File: config.mk
export PLATFORM = asap7
export DESIGN_NAME = fetch_unit
export DESIGN_NICKNAME = d
export VERILOG_FILES = /design/src/rtl/fetch_pkg.sv /design/src/rtl/fetch_fifo.sv /design/src/rtl/fetch_unit.sv
export SDC_FILE = /design/constraint.sdc
export NUM_CORES = 1
export LEC_CHECK = 0
export BUFFER_PORTS_ARGS = -buffer_cell BUFx2_ASAP7_75t_R
export CAP_MARGIN = 20
export CORE_UTILIZATION = 25
export CORNER = TC
export CTS_BUF_LIST = BUFx4_ASAP7_75t_R BUFx8_ASAP7_75t_R
export DETAILED_ROUTE_END_ITERATION = 7
export SLEW_MARGIN = 15
export SYNTH_ARGS = -nofsm -noshare
export SYNTH_HDL_FRONTEND = slang
export SYNTH_SLANG_ARGS = --single-unit
export TNS_END_PERCENT = 100
File: constraint.sdc
# times in ps, capacitances in fF
create_clock -name clk -period 520 [get_ports clk]
set_clock_uncertainty 5 [all_clocks]
set_input_delay 104 -clock clk [delete_from_list [all_inputs] [get_ports clk]]
set_output_delay 104 -clock clk [all_outputs]
set_load 2 [all_outputs]
File: src/rtl/fetch_pkg.sv
`default_nettype none
// ============================================================================
// Module      : fetch_pkg
// Description : Shared types for the instruction-fetch front end: PC-source
//               encoding from the control unit and the fetch FSM states.
// Revision    : 1.0 - initial release
// ============================================================================
package fetch_pkg;

    // Next-PC selection driven by the execute stage; 2'b11 behaves as SEQ.
    typedef enum logic [1:0] {
        PCSRC_SEQ    = 2'b00,
        PCSRC_BRANCH = 2'b01,
        PCSRC_JALR   = 2'b10
    } pcsrc_e;

    // RUN issues and accepts words; FLUSH only drains stale responses.
    typedef enum logic [0:0] {
        RUN   = 1'b0,
        FLUSH = 1'b1
    } fetch_state_e;

    // True when the execute stage requests a control-flow change.
    function automatic logic is_redirect(input logic [1:0] pcsrc);
        return (pcsrc == PCSRC_BRANCH) || (pcsrc == PCSRC_JALR);
    endfunction

endpackage
`default_nettype wire

File: src/rtl/fetch_fifo.sv
`default_nettype none
// ============================================================================
// Module      : fetch_fifo
// Description : Instruction buffer holding fetched words with their PC.
//               Head entry is presented combinationally together with PC+4.
//               Flush empties the buffer in one cycle and wins over push/pop.
// Revision    : 1.0 - initial release
// ============================================================================
module fetch_fifo
#(
    parameter int DEPTH      = 2,
    parameter int ADDR_WIDTH = 32,
    parameter int DATA_WIDTH = 32
) (
    input  logic                    clk,
    input  logic                    rst,
    input  logic                    push,
    input  logic [DATA_WIDTH-1:0]   push_instr,
    input  logic [ADDR_WIDTH-1:0]   push_pc,
    input  logic                    pop,
    input  logic                    flush,
    output logic                    empty,
    output logic [$clog2(DEPTH):0]  count,
    output logic [DATA_WIDTH-1:0]   head_instr,
    output logic [ADDR_WIDTH-1:0]   head_pc,
    output logic [ADDR_WIDTH-1:0]   head_pcplus4
);

    localparam int                    c_ptr_w   = $clog2(DEPTH);
    localparam logic [ADDR_WIDTH-1:0] c_pc_step = ADDR_WIDTH'(4);
    localparam logic [c_ptr_w:0]      c_ptr_one = {{c_ptr_w{1'b0}}, 1'b1};

    logic [DATA_WIDTH-1:0] r_instr_mem [DEPTH];
    logic [ADDR_WIDTH-1:0] r_pc_mem    [DEPTH];
    logic [c_ptr_w:0]      r_wr_ptr;
    logic [c_ptr_w:0]      r_rd_ptr;
    logic                  w_push_en;
    logic                  w_pop_en;

    // Pointers carry one extra wrap bit so full and empty are distinguishable.
    assign count     = r_wr_ptr - r_rd_ptr;
    assign empty     = (count == '0);
    assign w_push_en = push & ~flush;
    assign w_pop_en  = pop & ~flush & ~empty;

    assign head_instr   = r_instr_mem[r_rd_ptr[c_ptr_w-1:0]];
    assign head_pc      = r_pc_mem[r_rd_ptr[c_ptr_w-1:0]];
    assign head_pcplus4 = head_pc + c_pc_step;

    // Read/write pointer update; flush discards every stored entry at once.
    always_ff @(posedge clk or posedge rst) begin
        if (rst) begin
            r_wr_ptr <= '0;
            r_rd_ptr <= '0;
        end else if (flush) begin
            r_wr_ptr <= '0;
            r_rd_ptr <= '0;
        end else begin
            if (w_push_en) begin
                r_wr_ptr <= r_wr_ptr + c_ptr_one;
            end
            if (w_pop_en) begin
                r_rd_ptr <= r_rd_ptr + c_ptr_one;
            end
        end
    end

    // Entry storage; contents only become visible through the pointers.
    always_ff @(posedge clk) begin
        if (w_push_en) begin
            r_instr_mem[r_wr_ptr[c_ptr_w-1:0]] <= push_instr;
            r_pc_mem[r_wr_ptr[c_ptr_w-1:0]]    <= push_pc;
        end
    end

endmodule
`default_nettype wire

File: src/rtl/fetch_unit.sv
`default_nettype none
// ============================================================================
// Module      : fetch_unit
// Description : Instruction-fetch front end. Owns the fetch PC, issues
//               credit-limited requests to instruction memory, buffers the
//               in-order responses with their PC and hands them to decode.
//               Taken branches/jumps redirect the PC, flush buffered words
//               and drop responses for requests already in flight.
// Revision    : 1.0 - initial release
// ============================================================================
module fetch_unit
    import fetch_pkg::*;
#(
    parameter int                    ADDR_WIDTH = 32,
    parameter int                    DATA_WIDTH = 32,
    parameter logic [ADDR_WIDTH-1:0] RESET_PC   = '0,
    parameter int                    FIFO_DEPTH = 2
) (
    input  logic                  clk,
    input  logic                  rst,
    input  logic [1:0]            pcsrc,
    input  logic [ADDR_WIDTH-1:0] pc_ex,
    input  logic [ADDR_WIDTH-1:0] immext,
    input  logic [ADDR_WIDTH-1:0] aluresult,
    output logic                  imem_req_valid,
    input  logic                  imem_req_ready,
    output logic [ADDR_WIDTH-1:0] imem_req_addr,
    input  logic                  imem_rsp_valid,
    input  logic [DATA_WIDTH-1:0] imem_rsp_data,
    output logic                  instr_valid,
    input  logic                  instr_ready,
    output logic [DATA_WIDTH-1:0] instr,
    output logic [ADDR_WIDTH-1:0] instr_pc,
    output logic [ADDR_WIDTH-1:0] instr_pcplus4,
    output logic                  misaligned
);

    localparam int                    c_ptr_w        = $clog2(FIFO_DEPTH);
    localparam int                    c_cnt_w        = c_ptr_w + 1;
    localparam logic [ADDR_WIDTH-1:0] c_pc_step      = ADDR_WIDTH'(4);
    localparam logic [ADDR_WIDTH-1:0] c_jalr_mask    = {{(ADDR_WIDTH-1){1'b1}}, 1'b0};
    localparam logic [ADDR_WIDTH-1:0] c_align_mask   = {{(ADDR_WIDTH-2){1'b1}}, 2'b00};
    localparam logic [c_cnt_w-1:0]    c_cnt_one      = {{c_ptr_w{1'b0}}, 1'b1};
    localparam logic [c_cnt_w:0]      c_credit_limit = (c_cnt_w+1)'(FIFO_DEPTH);

    fetch_state_e          r_state;
    fetch_state_e          w_state_next;
    logic [ADDR_WIDTH-1:0] r_fetch_pc;
    logic [ADDR_WIDTH-1:0] w_fetch_pc_next;
    logic [c_cnt_w-1:0]    r_outstanding;
    logic [c_cnt_w-1:0]    w_outstanding_next;
    logic [c_cnt_w-1:0]    r_drop_cnt;
    logic [c_cnt_w-1:0]    w_drop_next;

    logic [ADDR_WIDTH-1:0] r_pcq_mem [FIFO_DEPTH];
    logic [c_ptr_w:0]      r_pcq_wr;
    logic [c_ptr_w:0]      r_pcq_rd;

    logic                  w_redirect;
    logic                  w_req_valid;
    logic                  w_accept;
    logic                  w_rsp_run;
    logic                  w_fifo_pop;
    logic                  w_fifo_empty;
    logic [c_cnt_w-1:0]    w_fifo_count;
    logic [c_cnt_w:0]      w_credit_used;
    logic [ADDR_WIDTH-1:0] w_target_raw;
    logic [ADDR_WIDTH-1:0] w_target;

    assign w_redirect    = is_redirect(pcsrc);
    assign w_accept      = w_req_valid & imem_req_ready;
    assign w_credit_used = {1'b0, r_outstanding} + {1'b0, w_fifo_count};

    // A response always retires one in-flight request, even when discarded.
    assign w_outstanding_next = r_outstanding
                              + (w_accept       ? c_cnt_one : '0)
                              - (imem_rsp_valid ? c_cnt_one : '0);

    // Redirect target; low two bits are dropped, bit 1 reports misalignment.
    always_comb begin
        w_target_raw = aluresult & c_jalr_mask;
        if (pcsrc == PCSRC_BRANCH) begin
            w_target_raw = pc_ex + immext;
        end
    end

    assign w_target   = w_target_raw & c_align_mask;
    assign misaligned = ~rst & w_redirect & w_target_raw[1];

    // Fetch FSM next state, drop counter and request/response gating.
    always_comb begin
        w_state_next = r_state;
        w_drop_next  = r_drop_cnt;
        w_req_valid  = 1'b0;
        w_rsp_run    = 1'b0;
        case (r_state)
            RUN: begin
                w_req_valid = ~rst & (w_credit_used < c_credit_limit);
                w_rsp_run   = imem_rsp_valid & ~w_redirect;
                if (w_redirect) begin
                    w_drop_next  = w_outstanding_next;
                    w_state_next = (w_outstanding_next != '0) ? FLUSH : RUN;
                end
            end
            FLUSH: begin
                if (imem_rsp_valid) begin
                    w_drop_next = r_drop_cnt - c_cnt_one;
                end
                if (w_drop_next == '0) begin
                    w_state_next = RUN;
                end
            end
            default: begin
                w_state_next = RUN;
            end
        endcase
    end

    // Next fetch address: redirect wins over sequential advance.
    always_comb begin
        w_fetch_pc_next = r_fetch_pc;
        if (w_redirect) begin
            w_fetch_pc_next = w_target;
        end else if (w_accept) begin
            w_fetch_pc_next = r_fetch_pc + c_pc_step;
        end
    end

    // State register for the FSM, fetch PC and in-flight counters.
    always_ff @(posedge clk or posedge rst) begin
        if (rst) begin
            r_state       <= RUN;
            r_fetch_pc    <= RESET_PC;
            r_outstanding <= '0;
            r_drop_cnt    <= '0;
        end else begin
            r_state       <= w_state_next;
            r_fetch_pc    <= w_fetch_pc_next;
            r_outstanding <= w_outstanding_next;
            r_drop_cnt    <= w_drop_next;
        end
    end

    // PC queue pointers: one entry per live request, emptied on redirect.
    always_ff @(posedge clk or posedge rst) begin
        if (rst) begin
            r_pcq_wr <= '0;
            r_pcq_rd <= '0;
        end else if (w_redirect) begin
            r_pcq_wr <= '0;
            r_pcq_rd <= '0;
        end else begin
            if (w_accept) begin
                r_pcq_wr <= r_pcq_wr + c_cnt_one;
            end
            if (w_rsp_run) begin
                r_pcq_rd <= r_pcq_rd + c_cnt_one;
            end
        end
    end

    // PC queue storage, written with the address of each accepted request.
    always_ff @(posedge clk) begin
        if (w_accept) begin
            r_pcq_mem[r_pcq_wr[c_ptr_w-1:0]] <= r_fetch_pc;
        end
    end

    assign imem_req_valid = w_req_valid;
    assign imem_req_addr  = r_fetch_pc & c_align_mask;

    assign w_fifo_pop  = instr_valid & instr_ready & ~w_redirect;
    assign instr_valid = ~w_fifo_empty & (r_state == RUN);

    fetch_fifo #(
        .DEPTH      (FIFO_DEPTH),
        .ADDR_WIDTH (ADDR_WIDTH),
        .DATA_WIDTH (DATA_WIDTH)
    ) u_fetch_fifo (
        .clk          (clk),
        .rst          (rst),
        .push         (w_rsp_run),
        .push_instr   (imem_rsp_data),
        .push_pc      (r_pcq_mem[r_pcq_rd[c_ptr_w-1:0]]),
        .pop          (w_fifo_pop),
        .flush        (w_redirect),
        .empty        (w_fifo_empty),
        .count        (w_fifo_count),
        .head_instr   (instr),
        .head_pc      (instr_pc),
        .head_pcplus4 (instr_pcplus4)
    );

endmodule
`default_nettype wire
* Word level (Yosys, flattened, before mapping)
Memory sizes are Yosys's and may differ from the RTL's.
Cells that the tools add are included.
** Word-level totals
- RAM bits :: 192
- Bits in latches :: 0
- Memories kept :: 3
- Output and inout bits :: 131
- Bits of input ports :: 135
- Register bits :: 45
- ROM bits :: 0
** Memory list
- r_pcq_mem :: depth 2, width 32, rd ports 1, clocked after Yosys merged registers in 0, write ports 1, RTL line fetch_unit.sv:55 : logic [ADDR_WIDTH-1:0] r_pcq_mem [FIFO_DEPTH];
- u_fetch_fifo.r_instr_mem :: depth 2, width 32, rd ports 1, clocked after Yosys merged registers in 0, write ports 1, RTL line fetch_fifo.sv:33 : logic [DATA_WIDTH-1:0] r_instr_mem [DEPTH];
- u_fetch_fifo.r_pc_mem :: depth 2, width 32, rd ports 1, clocked after Yosys merged registers in 0, write ports 1, RTL line fetch_fifo.sv:34 : logic [ADDR_WIDTH-1:0] r_pc_mem [DEPTH];
** Cells by class
- Div/mod/pow operators :: 0
- $add $sub $neg :: 12
- Reductions and logical operators :: 8
- $lt $le $gt $ge :: 1
- Muxes and demuxes :: 27
- Multiply operators :: 0
- Bitwise logic cells :: 15
- Shift operators :: 0
- Equal/unequal tests :: 3
** Operators by type and width (count)
- 32-bit two-way mux :: 3
- 32-bit by 3-bit adder with 32-bit output, second input constant :: 2
- 32-bit adder :: 1
- 2-bit two-way mux :: 11
- 1-bit AND :: 11
- 1-bit two-way mux :: 11
- 2-bit nonzero test :: 5
- 2-bit by 1-bit adder with 2-bit output, second input constant :: 4
- 2-bit logical NOT :: 2
- 1-bit inverter :: 4
- 2-bit case mux with 2 select lines :: 1
- 2-bit by 2-bit adder with 3-bit output :: 1
- 3-bit by 2-bit less-than comparator with 1-bit output, second input constant :: 1
- 2-bit by 1-bit adder with 2-bit output :: 1
- 2-bit by 1-bit equality test with 1-bit output, second input constant :: 1
- 2-bit equality test, second input constant :: 1
- 2-bit by 1-bit != test with 1-bit output, second input constant :: 1
- 1-bit case mux with 2 select lines :: 1
- 2-bit by 1-bit subtractor with 2-bit output :: 1
- 2-bit by 1-bit subtractor with 2-bit output, second input constant :: 1
- 2-bit subtractor :: 1
- 1-bit logical OR :: 1

* Depth between registers and ports, before layout
Gate-level depths: netlist of the first run.
- Word-level depth :: 13
- Mapped depth :: 11
- Gate-level depth less buffers :: 11

* Cells and area by module
From an unflattened synthesis of the first run, not the netlist that was laid out.
** Unflattened totals
- Cells, all modules :: 1593
- Area, all modules :: 202.545 µm²
** Modules (own cells, without submodules)
- fetch_unit :: instances 1, cells an instance 863, area each 108.621 µm²
- fetch_fifo :: instances 1, cells an instance 730, area each 93.924 µm²

* Least setup slack after synthesis of the first run
Ideal clock, no wire load.
- Kind :: register to output
- Start :: register u_fetch_fifo.r_rd_ptr[0]
- End :: output port instr_pcplus4[31]
- Cell stages (with the launch flop) :: 12
- Path buffers :: 2
- Setup slack :: -66.0 ps
- Data required time :: 411.0 ps
- Data arrival time :: 477.0 ps
- Cell sequence :: DFFASRHQNx1 -> BUFx4f -> AND2x2 -> AO21x1 -> OR5x1 -> OR4x1 -> OR5x1 -> BUFx3 -> OR3x2 -> OR3x1 -> OR3x1 -> XNOR2x1
** Between the ends
- Cells in the longest elaborated chain, start to end :: 2
** Ends and longest elaborated chain
- from (decl) :: RTL line fetch_fifo.sv:36 : logic [c_ptr_w:0] r_rd_ptr;
- from (signal assigned) :: RTL line fetch_fifo.sv:63 : r_rd_ptr <= r_rd_ptr + c_ptr_one;
- memory read 2 x 32 bit
- 32-bit by 3-bit adder with 32-bit output :: RTL line fetch_fifo.sv:48 : assign head_pcplus4 = head_pc + c_pc_step;
- to (decl) :: RTL line fetch_unit.sv:34 : output logic [ADDR_WIDTH-1:0] instr_pcplus4,
No other way between the ends.

* Final worst setup path of the first run
Same ends and word-level chain as after synthesis.

==> impl_metrics.csv, run 1 <==
group,metric,value,unit
synthesis,ys_warn_count,1,
sta,rsz0062_at_grt,"yes",
setup_path,cp_max_fo,6,
routing,post-route-drc-count,0,
synthesis,yosysTopAreaCell,"DFFHQNx1",
routing,antenna_left,0,
synthesis,syn_area,193,um2
floorplanning,start_util,0.253,
sta,setup_tns,-1614,ps
global_route,grt-ovfl-total,0,
place,place.gp.congestion,0.540,
synthesis,avgSynthCellArea,0.127,um2
setup_path,crit_slowest_cell,"DFFASRHQNx1",
power,totalPowerFinal,3.17,mW
routing,routed_wl,4860,um
routing,highest_layer,"M5",
sta,finalMaxSlewViolations,0,
worst_hold_path,min_path_type,"in2reg",
routing,drt-m2-wl,2070,um
power,power_switching,1.09,mW
run_status,violations,"negative setup slack",
sta,hold_viol_final,0,
sta,setup_viol,21,
setup_path,critical_path_buf_inv_count,2,
floorplanning,design.core.area,764,um2
floorplanning,rows,102,
setup_path,endpoint_kind,"primary output",
clock_network,root_buffer,"BUFx8",
setup_path,crit_family,"simple AND/OR/NAND/NOR gates",
floorplanning,ioPinCount,266,
run_status,outcome,"finished with violations",
floorplanning,die_w,29.8,um
power,p_leak,185,nW
place,port_buffers,258,
routing,m3_wirelength,2150,um
power,switching_share,0.346,
synthesis,ys_dominant_reg_cell,"DFFHQNx1",
setup_path,max_stage_delay,71,ps
sta,fin_crit,641,ps
power,internal_power,2.07,mW
layout,seqCellArea,69.2,um2
synthesis,ys_seq_area_frac,0.358,
clock_network,holdBufCountCts,0,
floorplanning,die_h,29.8,um
synthesis,yosysUniqueCellTypes,42,
sta,fmax,1560,MHz
setup_path,worstPathRequired,411,ps
synthesis,synth_common_cells,"227 x AO21x1, 184 x DFFHQNx1, 144 x NOR2x1, 134 x AND2x2, 128 x OA21x2",
routing,dr_wl_m4,487,um
floorplanning,die-area,888,um2
sta,worst_pin_slew,260,ps
clock_network,numCtsBuffers,29,
power,p_comb_frac,0.510,
power,power_density,13800,nW/um2
synthesis,postSynth.asyncResetShare,0.182,
layout,antenna_cells,0,
setup_path,worstPathArrival,532,ps
sta,slew_headroom,0.188,
clock_network,clock_latency,86,ps
layout,final_nets,1967,
routing,first_pass_iters,3,
setup_path,crit_type,"reg2out",
synthesis,synth_top_area_frac,0.278,
clock_network,cts_buffer_depth,3,
routing,drt_iter0_drc,368,
layout,multi_input_area,113,um2
synthesis,ys_top_cells_by_area,"DFFHQNx1 28%, AO21x1 10%, DFFASRHQNx1 8.0%",
routing,num_vias,14400,
power,p_clk_frac,0.138,
global_route,grt_pass1_vias,13200,
clock_network,h-tree-depth,1,
clock_network,cts.clk_slew.worst_paths,15,ps
sta,period_share,1.23,
sta,layout_setup_ws,-121,ps
clock_network,clock_sinks,225,
place,hpwl,3750,um
routing,viasPerCell,6.85,
synthesis,synth-seq-cells,225,
power,seq_power_share,0.352,
layout,area_delta_synth_final,19.1,%
synthesis,synth_cells,1519,
layout,drive_gt1_frac,0.444,
synthesis,synth_most_common_cell,"AO21x1",
setup_path,start_kind,"flop",
global_route,grt_max_degree,98,
clock_network,cts_tree,"done",
power,peakVddDrop,3.10,mV
global_route,globalRouteTotalUtil,0.0640,
setup_path,crit_chain,"BUFx6f -> AND2x4 -> AO21x2 -> OR5x1 -> OR4x1 -> OR5x1 -> OR3x2 -> OR3x1 -> OR3x1 -> XNOR2x1 -> BUFx3",
routing,wl_per_cell,2.30,um
layout,num-fill-cells,3485,
global_route,grt_first_pass_wirelength,7350,um
run,drv_cap,0,
layout by cell type (no fill, tap or decap), types with 24 or more instances in the layout:
cell	netlist	layout
BUFx2	89	242
AO21x1	227	226
DFFHQNx1	184	184
NOR2x1	144	141
AND2x2	134	132
OA21x2	128	128
INVx1	102	100
NAND2x1	81	81
OR3x1	68	68
BUFx3	2	63
XOR2x2	60	60
XNOR2x2	41	41
AOI21x1	41	41
DFFASRHQNx1	41	41
TIEHIx1	1	41
BUFx8	0	32
AND3x1	28	28
AO221x1	24	24
power groups by stage:
stage | clock network (mW) | registers [mW] | logic, mW
floorplan | 0 | 1.11 | 1.21
global placement | 0 | 1.13 | 1.58
detailed placement | 0 | 1.13 | 1.60
CTS | 0.443 | 1.12 | 1.62
global route | 0.463 | 1.13 | 1.71
finish | 0.436 | 1.12 | 1.62
repair_timing:
item,CTS,global route
endpoints found under the hold margin,0,0
gates cloned,1,0
gates resized for setup,21,18
setup buffers,5,5
pin swaps,14,6
endpoints found under the setup margin,20,22
path summary, 6_finish.rpt:
| path | from | slack, ps | cells after the start | to |
|---|---|---|---|---|
| max | u_fetch_fifo.r_rd_ptr[0]$_DFFE_PP0P_ | -121 | 11 | instr_pcplus4[31] |
| min | imem_rsp_data[3] | 36 | 2 | u_fetch_fifo.r_instr_mem[1][3]$_DFFE_PP_ |
| max reg2reg | u_fetch_fifo.r_rd_ptr[0]$_DFFE_PP0P_ | 52 | 11 | r_fetch_pc[23]$_DFFE_PP0P_ |
| min reg2reg | r_pcq_mem[1][10]$_DFFE_PP_ | 62 | 2 | r_pcq_mem[1][10]$_DFFE_PP_ |
| max in group asynchronous | rst | 403 | 3 | r_fetch_pc[15]$_DFFE_PP0P_ |
| min in group asynchronous | rst | 64 | 3 | r_fetch_pc[27]$_DFFE_PP0P_ |
registers in the layout, indices dropped and copies added (netlist names):
| register | cells |
|---|---|
| r_drop_cnt | 2 |
| r_fetch_pc | 30 |
| r_outstanding | 2 |
| r_pcq_mem | 60 |
| r_pcq_rd | 1 |
| r_pcq_wr | 1 |
| r_state | 1 |
| u_fetch_fifo.r_instr_mem | 64 |
| u_fetch_fifo.r_pc_mem | 60 |
| u_fetch_fifo.r_rd_ptr | 2 |
| u_fetch_fifo.r_wr_ptr | 2 |
kinds of logic (layout without fill, tap and decap cells):
| group | Yosys count | after routing | synth area share |
|---|---|---|---|
| AOI/OAI and AO/OA | 478 | 478 | 0.256 |
| xor gates and xnor gates | 102 | 102 | 0.0847 |
| adders and majority gates | 23 | 23 | 0.0160 |
| buffers and inverters | 194 | 482 | 0.0582 |
| DFF | 225 | 225 | 0.358 |
| other | 2 | 47 | 0.000453 |
| and+or+nand+nor | 495 | 495 | 0.227 |
layer usage:
| layer | vias to the layer above | global-route usage |
|---|---|---|
| M7 | - | 0 |
| M5 | 0 | 0.0132 |
| M2 | 7800 | 0.159 |
| M1 | 5721 | - |
| M6 | 0 | 0 |
| M4 | 131 | 0.0216 |
| M3 | 794 | 0.120 |
stage by stage:
stage	hold WS, ps	instance area [um2]	setup WS, ps	utilization	std cells
final	35.9	230	-121	0.301	2108
after global routing	30.0	230	-146	0.301	2108
after CTS	31.3	229	-134	0.299	2103
after detailed placement	62.0	220	-46.1	0.288	2046
after global placement	62.1	220	-45.6	0.288	2046
after floorplan	60.9	195	-63.1	-	1564
cell type report:
class	count	share of cell area
clock inverters	11	0.00330
inverters	102	0.0196
clock buffers	41	0.0283
repair buffers	328	0.115
tie cells	47	0.00894
well taps	256	0.0325
multi-input cells	1098	0.491
flip-flops and latches	225	0.301
worst register-to-register path, stage delays in order, from the launching register on:
cell         delay, ps
DFFASRHQNx1         69
BUFx3               32
INVx3               15
BUFx3               33
BUFx6f              33
AND4x1              30
AO21x1              31
NAND3x1             66
AND2x2              65
AO221x1             35
AO21x1              17
OA21x2              21
(Power assumes the default switching activity.)
==> run 2, diff against run 1 <==
--- a/config.mk
+++ b/config.mk
@@ -11,6 +11,7 @@
 export CORNER = TC
 export CTS_BUF_LIST = BUFx4_ASAP7_75t_R BUFx8_ASAP7_75t_R
 export DETAILED_ROUTE_END_ITERATION = 7
+export REMOVE_ABC_BUFFERS = 1
 export SLEW_MARGIN = 15
 export SYNTH_ARGS = -nofsm -noshare
 export SYNTH_HDL_FRONTEND = slang
==> run 2 against run 1 <==
  * The run still ends with negative setup slack unresolved
  * Critical path depth unchanged
  * Utilization decreased by 0.14 points
  * Sequential share of layout area increased by 0.14 points
  * Worst hold slack improved by 0.065 ps
  * Via count decreased by 2.1%
  * Count of clock-buffer cells in the layout decreased by 1
  * Final cell count decreased by 0.33%
  * Routed wire length decreased by 0.25%
  * Largest power group unchanged
==> impl_metrics.csv, run 2 (synthesis gave the netlist of run 1 again) <==
group,metric,value,unit
layout,area_delta_synth_final,18.5,%
place,hpwl,3860,um
sta,setup_viol,20,
setup_path,start_kind,"flop",
setup_path,crit_family,"simple AND/OR/NAND/NOR gates",
setup_path,crit_chain,"BUFx6f -> OR3x1 -> OA21x2 -> OR5x1 -> OR4x1 -> OR5x1 -> OR3x2 -> OR3x1 -> OR3x1 -> XNOR2x1 -> BUFx3",
place,post_dp_cell_area,221,um2
floorplanning,start_util,0.253,
power,p_leak,183,nW
setup_path,crit_top_cell,"OR3x1",
floorplanning,design.core.area,764,um2
power,totalPowerFinal,3.15,mW
worst_hold_path,min_path_type,"in2reg",
routing,wl_per_cell,2.31,um
global_route,grt_pass1_vias,13400,
layout,mostFrequentLayoutCell,"BUFx2",
run,drv_cap,0,
clock_network,clock_latency,85,ps
setup_path,cp_max_fo,9,
floorplanning,rows,102,
layout,largest_reg_flops,64,
sta,hold_ws,35.9,ps
sta,setup_tns,-1446,ps
floorplanning,ioPinCount,266,
clock_network,numCtsBuffers,29,
layout,seqCellArea,69.2,um2
sta,fin_crit,640,ps
layout,num-fill-cells,3509,
global_route,globalRouteTotalUtil,0.0639,
power,peakVddDrop,3.79,mV
setup_path,worstPathArrival,531,ps
layout,finalNonFillerCells,2101,
clock_network,h-tree-depth,1,
layout,multi_input_area,113,um2
setup_path,r2r_slack,50,ps
layout,drive_gt1_frac,0.439,
global_route,grt_first_pass_wirelength,7310,um
routing,routed_wl,4850,um
sta,hold_viol_final,0,
sta,slew_headroom,0.322,
layout,final_cell_mix,"243 x BUFx2, 227 x AO21x1, 184 x DFFHQNx1",
routing,antenna_left,0,
floorplanning,die-area,888,um2
setup_path,crit_slowest_cell,"DFFASRHQNx1",
layout,final_nets,1962,
setup_path,worstPathRequired,411,ps
place,port_buffers,258,
setup_path,max_stage_delay,64,ps
clock_network,root_buffer,"BUFx8",
sta,finalMaxSlewViolations,0,
sta,layout_setup_ws,-120,ps
power,power_density,13800,nW/um2
routing,num_vias,14100,
layout,final_area,229,um2
clock_network,clock_sinks,225,
global_route,grt-ovfl-total,0,
clock_network,cts_buffer_depth,3,
sta,fmax,1560,MHz
setup_path,critical_path_buf_inv_count,2,
global_route,grt_max_degree,69,
routing,viasPerCell,6.73,
floorplanning,die_w,29.8,um
place,place.gp.congestion,0.555,
routing,first_pass_iters,3,
sta,period_share,1.23,
run_status,outcome,"finished with violations",
layout,antenna_cells,0,
floorplanning,die_h,29.8,um
clock_network,cts.clk_slew.worst_paths,15,ps
place,place_inst,2050,
routing,drt_iter0_drc,215,
sta,rsz0062_at_grt,"yes",
run_status,violations,"negative setup slack",
sta,worst_pin_slew,217,ps
setup_path,endpoint_kind,"primary output",
routing,post-route-drc-count,0,
clock_network,cts_tree,"done",
setup_path,crit_type,"reg2out",
run 2: path summary, 6_finish.rpt:
path,startpoint,endpoint,depth (start not counted)
max,u_fetch_fifo.r_rd_ptr[0]$_DFFE_PP0P_,instr_pcplus4[31],11
min,imem_rsp_data[4],u_fetch_fifo.r_instr_mem[1][4]$_DFFE_PP_,2
max reg2reg,r_fetch_pc[2]$_DFFE_PP0P_,r_fetch_pc[31]$_DFFE_PP0P_,9
min reg2reg,r_pcq_mem[1][11]$_DFFE_PP_,r_pcq_mem[1][11]$_DFFE_PP_,2
max in group asynchronous,rst,r_fetch_pc[18]$_DFFE_PP0P_,3
min in group asynchronous,rst,r_outstanding[0]$_DFF_PP0_,3
run 2: timing repair:
action                     in CTS  in global routing
setup buffers                   1                  0
pin swaps                       1                  0
setup endpoints to repair      20                 21
resized for setup              17                  8
hold buffers                    0                  0
run 2: area by class of cell:
class	count	area share
clock buffer	40	0.0283
multi-input combinational	1098	0.492
inverter	102	0.0197
tie	47	0.00898
sequential	225	0.302
tap	256	0.0326
timing repair buffer	323	0.113
clock inverter	10	0.00287
run 2: per-layer routing:
| layer | vias up | wire length [um] | track usage |
|---|---|---|---|
| M1 | 5709 | - | - |
| M2 | 7583 | 1900 | 0.140 |
| M3 | 645 | 2370 | 0.134 |
| M4 | 196 | 365 | 0.0168 |
| M5 | 2 | 214 | 0.0194 |
| M6 | 2 | 0 | 0 |
| M7 | - | 0 | 0 |
run 2: per-stage QoR:
stage	worst slack (ps)	util
after floorplan	-500	-
after global placement	-45.1	0.289
after detailed placement	-47.7	0.289
after CTS	-133	0.299
after global routing	-143	0.300
final	-120	0.300
run 2: power by group:
| part | internal, mW | switching [mW] | total (mW) |
|---|---|---|---|
| Combinational | 0.881 | 0.722 | 1.60 |
| Clock | 0.243 | 0.190 | 0.433 |
| Sequential | 0.942 | 0.173 | 1.11 |
| Total | 2.07 | 1.08 | 3.15 |
==> run 3, diff against run 2 <==
--- a/config.mk
+++ b/config.mk
@@ -11,6 +11,7 @@
 export CORNER = TC
 export CTS_BUF_LIST = BUFx4_ASAP7_75t_R BUFx8_ASAP7_75t_R
 export DETAILED_ROUTE_END_ITERATION = 7
+export GPL_TIMING_DRIVEN = 0
 export REMOVE_ABC_BUFFERS = 1
 export SLEW_MARGIN = 15
 export SYNTH_ARGS = -nofsm -noshare
==> constraint.sdc (replaced) <==
# times in ps, capacitances in fF
create_clock -name clk -period 770 [get_ports clk]
set_clock_uncertainty 5 [all_clocks]
set_input_delay 154 -clock clk [delete_from_list [all_inputs] [get_ports clk]]
set_output_delay 154 -clock clk [all_outputs]
set_load 2 [all_outputs]
==> run 3 against run 2 <==
  * Largest power group unchanged
  * Die area unchanged
  * Sequential power decreased by 32%
  * First-iteration DRC count increased by 68%
  * Largest cell class unchanged
  * Via count increased by 1.5%
  * The flow now finishes without violations
  * Critical path depth increased by 1
  * Global-route usage increased by 0.095 points
  * Utilization increased by 0.31 points
==> impl_metrics.csv, run 3 (synthesis gave the netlist of run 1 again) <==
group,metric,value,unit
clock_network,root_buffer,"BUFx8",
layout,final_area,231,um2
sta,rsz0062_at_grt,"no",
layout,mostFrequentLayoutCell,"BUFx2",
clock_network,h-tree-depth,1,
global_route,grt_first_pass_wirelength,7440,um
routing,antenna_left,0,
setup_path,crit_type,"reg2out",
layout,finalNonFillerCells,2090,
layout,antenna_cells,0,
sta,slew_headroom,0.468,
global_route,grt_pass1_vias,13700,
routing,num_vias,14300,
clock_network,clock_latency,86,ps
setup_path,endpoint_kind,"primary output",
place,post_dp_cell_area,223,um2
setup_path,reg2reg_depth,15,
sta,fmax,1350,MHz
clock_network,clock_sinks,225,
floorplanning,die_h,29.8,um
routing,viasPerCell,6.86,
floorplanning,design.core.area,764,um2
setup_path,cp_max_fo,13,
setup_path,crit_path_end,"instr_pcplus4[31]",
setup_path,r2r_end,"r_pcq_mem[0][29]$_DFFE_PP_",
floorplanning,die_w,29.8,um
routing,first_pass_iters,4,
layout,num-fill-cells,3494,
setup_path,start_kind,"flop",
layout,drive_gt1_frac,0.438,
setup_path,r2r_slack,217,ps
global_route,globalRouteTotalUtil,0.0649,
global_route,grt_max_degree,33,
routing,drt_iter0_drc,361,
place,port_buffers,258,
floorplanning,ioPinCount,266,
place,place_inst,2026,
routing,routed_wl,4920,um
run,drv_cap,0,
layout,area_delta_synth_final,19.7,%
global_route,grt-ovfl-total,0,
setup_path,crit_start,"u_fetch_fifo.r_rd_ptr[0]$_DFFE_PP0P_",
sta,hold_viol_final,0,
routing,post-route-drc-count,0,
place,place.gp.congestion,0.565,
sta,setup_viol,0,
floorplanning,die-area,888,um2
layout,final_nets,1952,
power,p_leak,193,nW
power,power_density,9110,nW/um2
sta,period_share,0.960,
setup_path,reg2reg_from,"u_fetch_fifo.r_rd_ptr[0]$_DFFE_PP0P_",
sta,worst_pin_slew,170,ps
setup_path,worstPathRequired,611,ps
routing,wl_per_cell,2.35,um
layout,largest_reg_flops,64,
floorplanning,rows,102,
layout,final_cell_mix,"257 x BUFx2, 223 x AO21x1, 184 x DFFHQNx1",
clock_network,cts.clk_slew.worst_paths,16,ps
clock_network,cts_tree,"done",
sta,fin_crit,739,ps
run_status,outcome,"completed",
worst_hold_path,min_path_type,"reg2reg",
sta,finalMaxSlewViolations,0,
clock_network,cts_buffer_depth,3,
clock_network,holdBufCountCts,0,
layout,post-route-util,0.303,
power,peakVddDrop,3.38,mV
clock_network,numCtsBuffers,29,
place,hpwl,3890,um
setup_path,worstPathArrival,580,ps
floorplanning,start_util,0.253,
[run 3: cell count changes in the layout (fill, tap and decap cells not counted), moves of 2 or more]
cell,previous run,this run
BUFx3,62,15
BUFx2,243,257
BUFx16f,0,10
BUFx6f,14,24
AO21x1,227,223
AO21x2,0,4
BUFx4,7,10
BUFx10,3,1
BUFx12,0,2
BUFx12f,0,2
INVx2,6,4
INVx3,3,1
[run 3: where the power goes]
part	leakage (nW)	internal, mW	switching, mW
sequential	48.8	0.636	0.119
combinational	135	0.581	0.483
clock	9.08	0.161	0.127
[run 3: critical path, stage by stage, from the launching register on]
cell and delay [ps]:
DFFASRHQNx1 67, BUFx6f 26, BUFx6f 21, AND2x2 24
AO21x2 32, OR5x1 45, OR4x2 55, OR5x2 59
OR3x2 40, OR3x1 40, OR3x1 37, XNOR2x1 22
BUFx3 20
[run 3: stage by stage]
stage	power [mW]	worst slack, ps	TNS [ps]	hold slack (ps)
2_1_floorplan	1.55	-300	-16829	60.9
3_3_place_gp	1.79	-650	-90061	62.2
3_5_place_dp	1.83	-76.7	-324	62.0
4_1_cts	2.13	-1.21	-1.21	62.5
5_1_grt	2.20	1.67	0	63.7
6_report	2.11	31.1	0	62.3
[run 3: repair_timing]
action,in CTS,in global routing
setup buffers,14,1
cloned,2,0
pin swaps,9,6
gates resized for setup,17,2
endpoints found under the setup margin,16,5
[run 3: how the worst min path moves through the flow]
stage	from	end	slack (ps)	cells after the start
after floorplan	r_pcq_mem[1][13]$_DFFE_PP_	r_pcq_mem[1][13]$_DFFE_PP_	61	2
after global placement	r_pcq_mem[1][14]$_DFFE_PP_	r_pcq_mem[1][14]$_DFFE_PP_	62	2
after detailed placement	r_pcq_mem[1][25]$_DFFE_PP_	r_pcq_mem[1][25]$_DFFE_PP_	62	2
after CTS	r_pcq_mem[1][20]$_DFFE_PP_	r_pcq_mem[1][20]$_DFFE_PP_	63	2
after global routing	r_pcq_mem[1][25]$_DFFE_PP_	r_pcq_mem[1][25]$_DFFE_PP_	64	2
final	r_pcq_mem[1][22]$_DFFE_PP_	r_pcq_mem[1][22]$_DFFE_PP_	62	2
[run 3: per-layer routing]
metal  up-vias  wire, um  GRT usage
M3         725      2420      0.138
M6           0         0          0
M7           -         0          0
M5           0       201     0.0177
M1        5687         -          -
M4         195       434     0.0207
M2        7739      1860      0.138
[run 3: area by class of cell]
cell class | instances | area (um2) | area share
tie cells | 47 | 2.06 | 0.00889
clock inverters | 8 | 0.510 | 0.00221
flip-flops and latches | 225 | 69.2 | 0.299
multi-input cells | 1098 | 113 | 0.487
repair buffers | 312 | 28.1 | 0.122
repair inverters | 1 | 0.117 | 0.000504
inverters | 102 | 4.65 | 0.0201
well taps | 256 | 7.46 | 0.0323
clock buffers | 41 | 6.44 | 0.0279
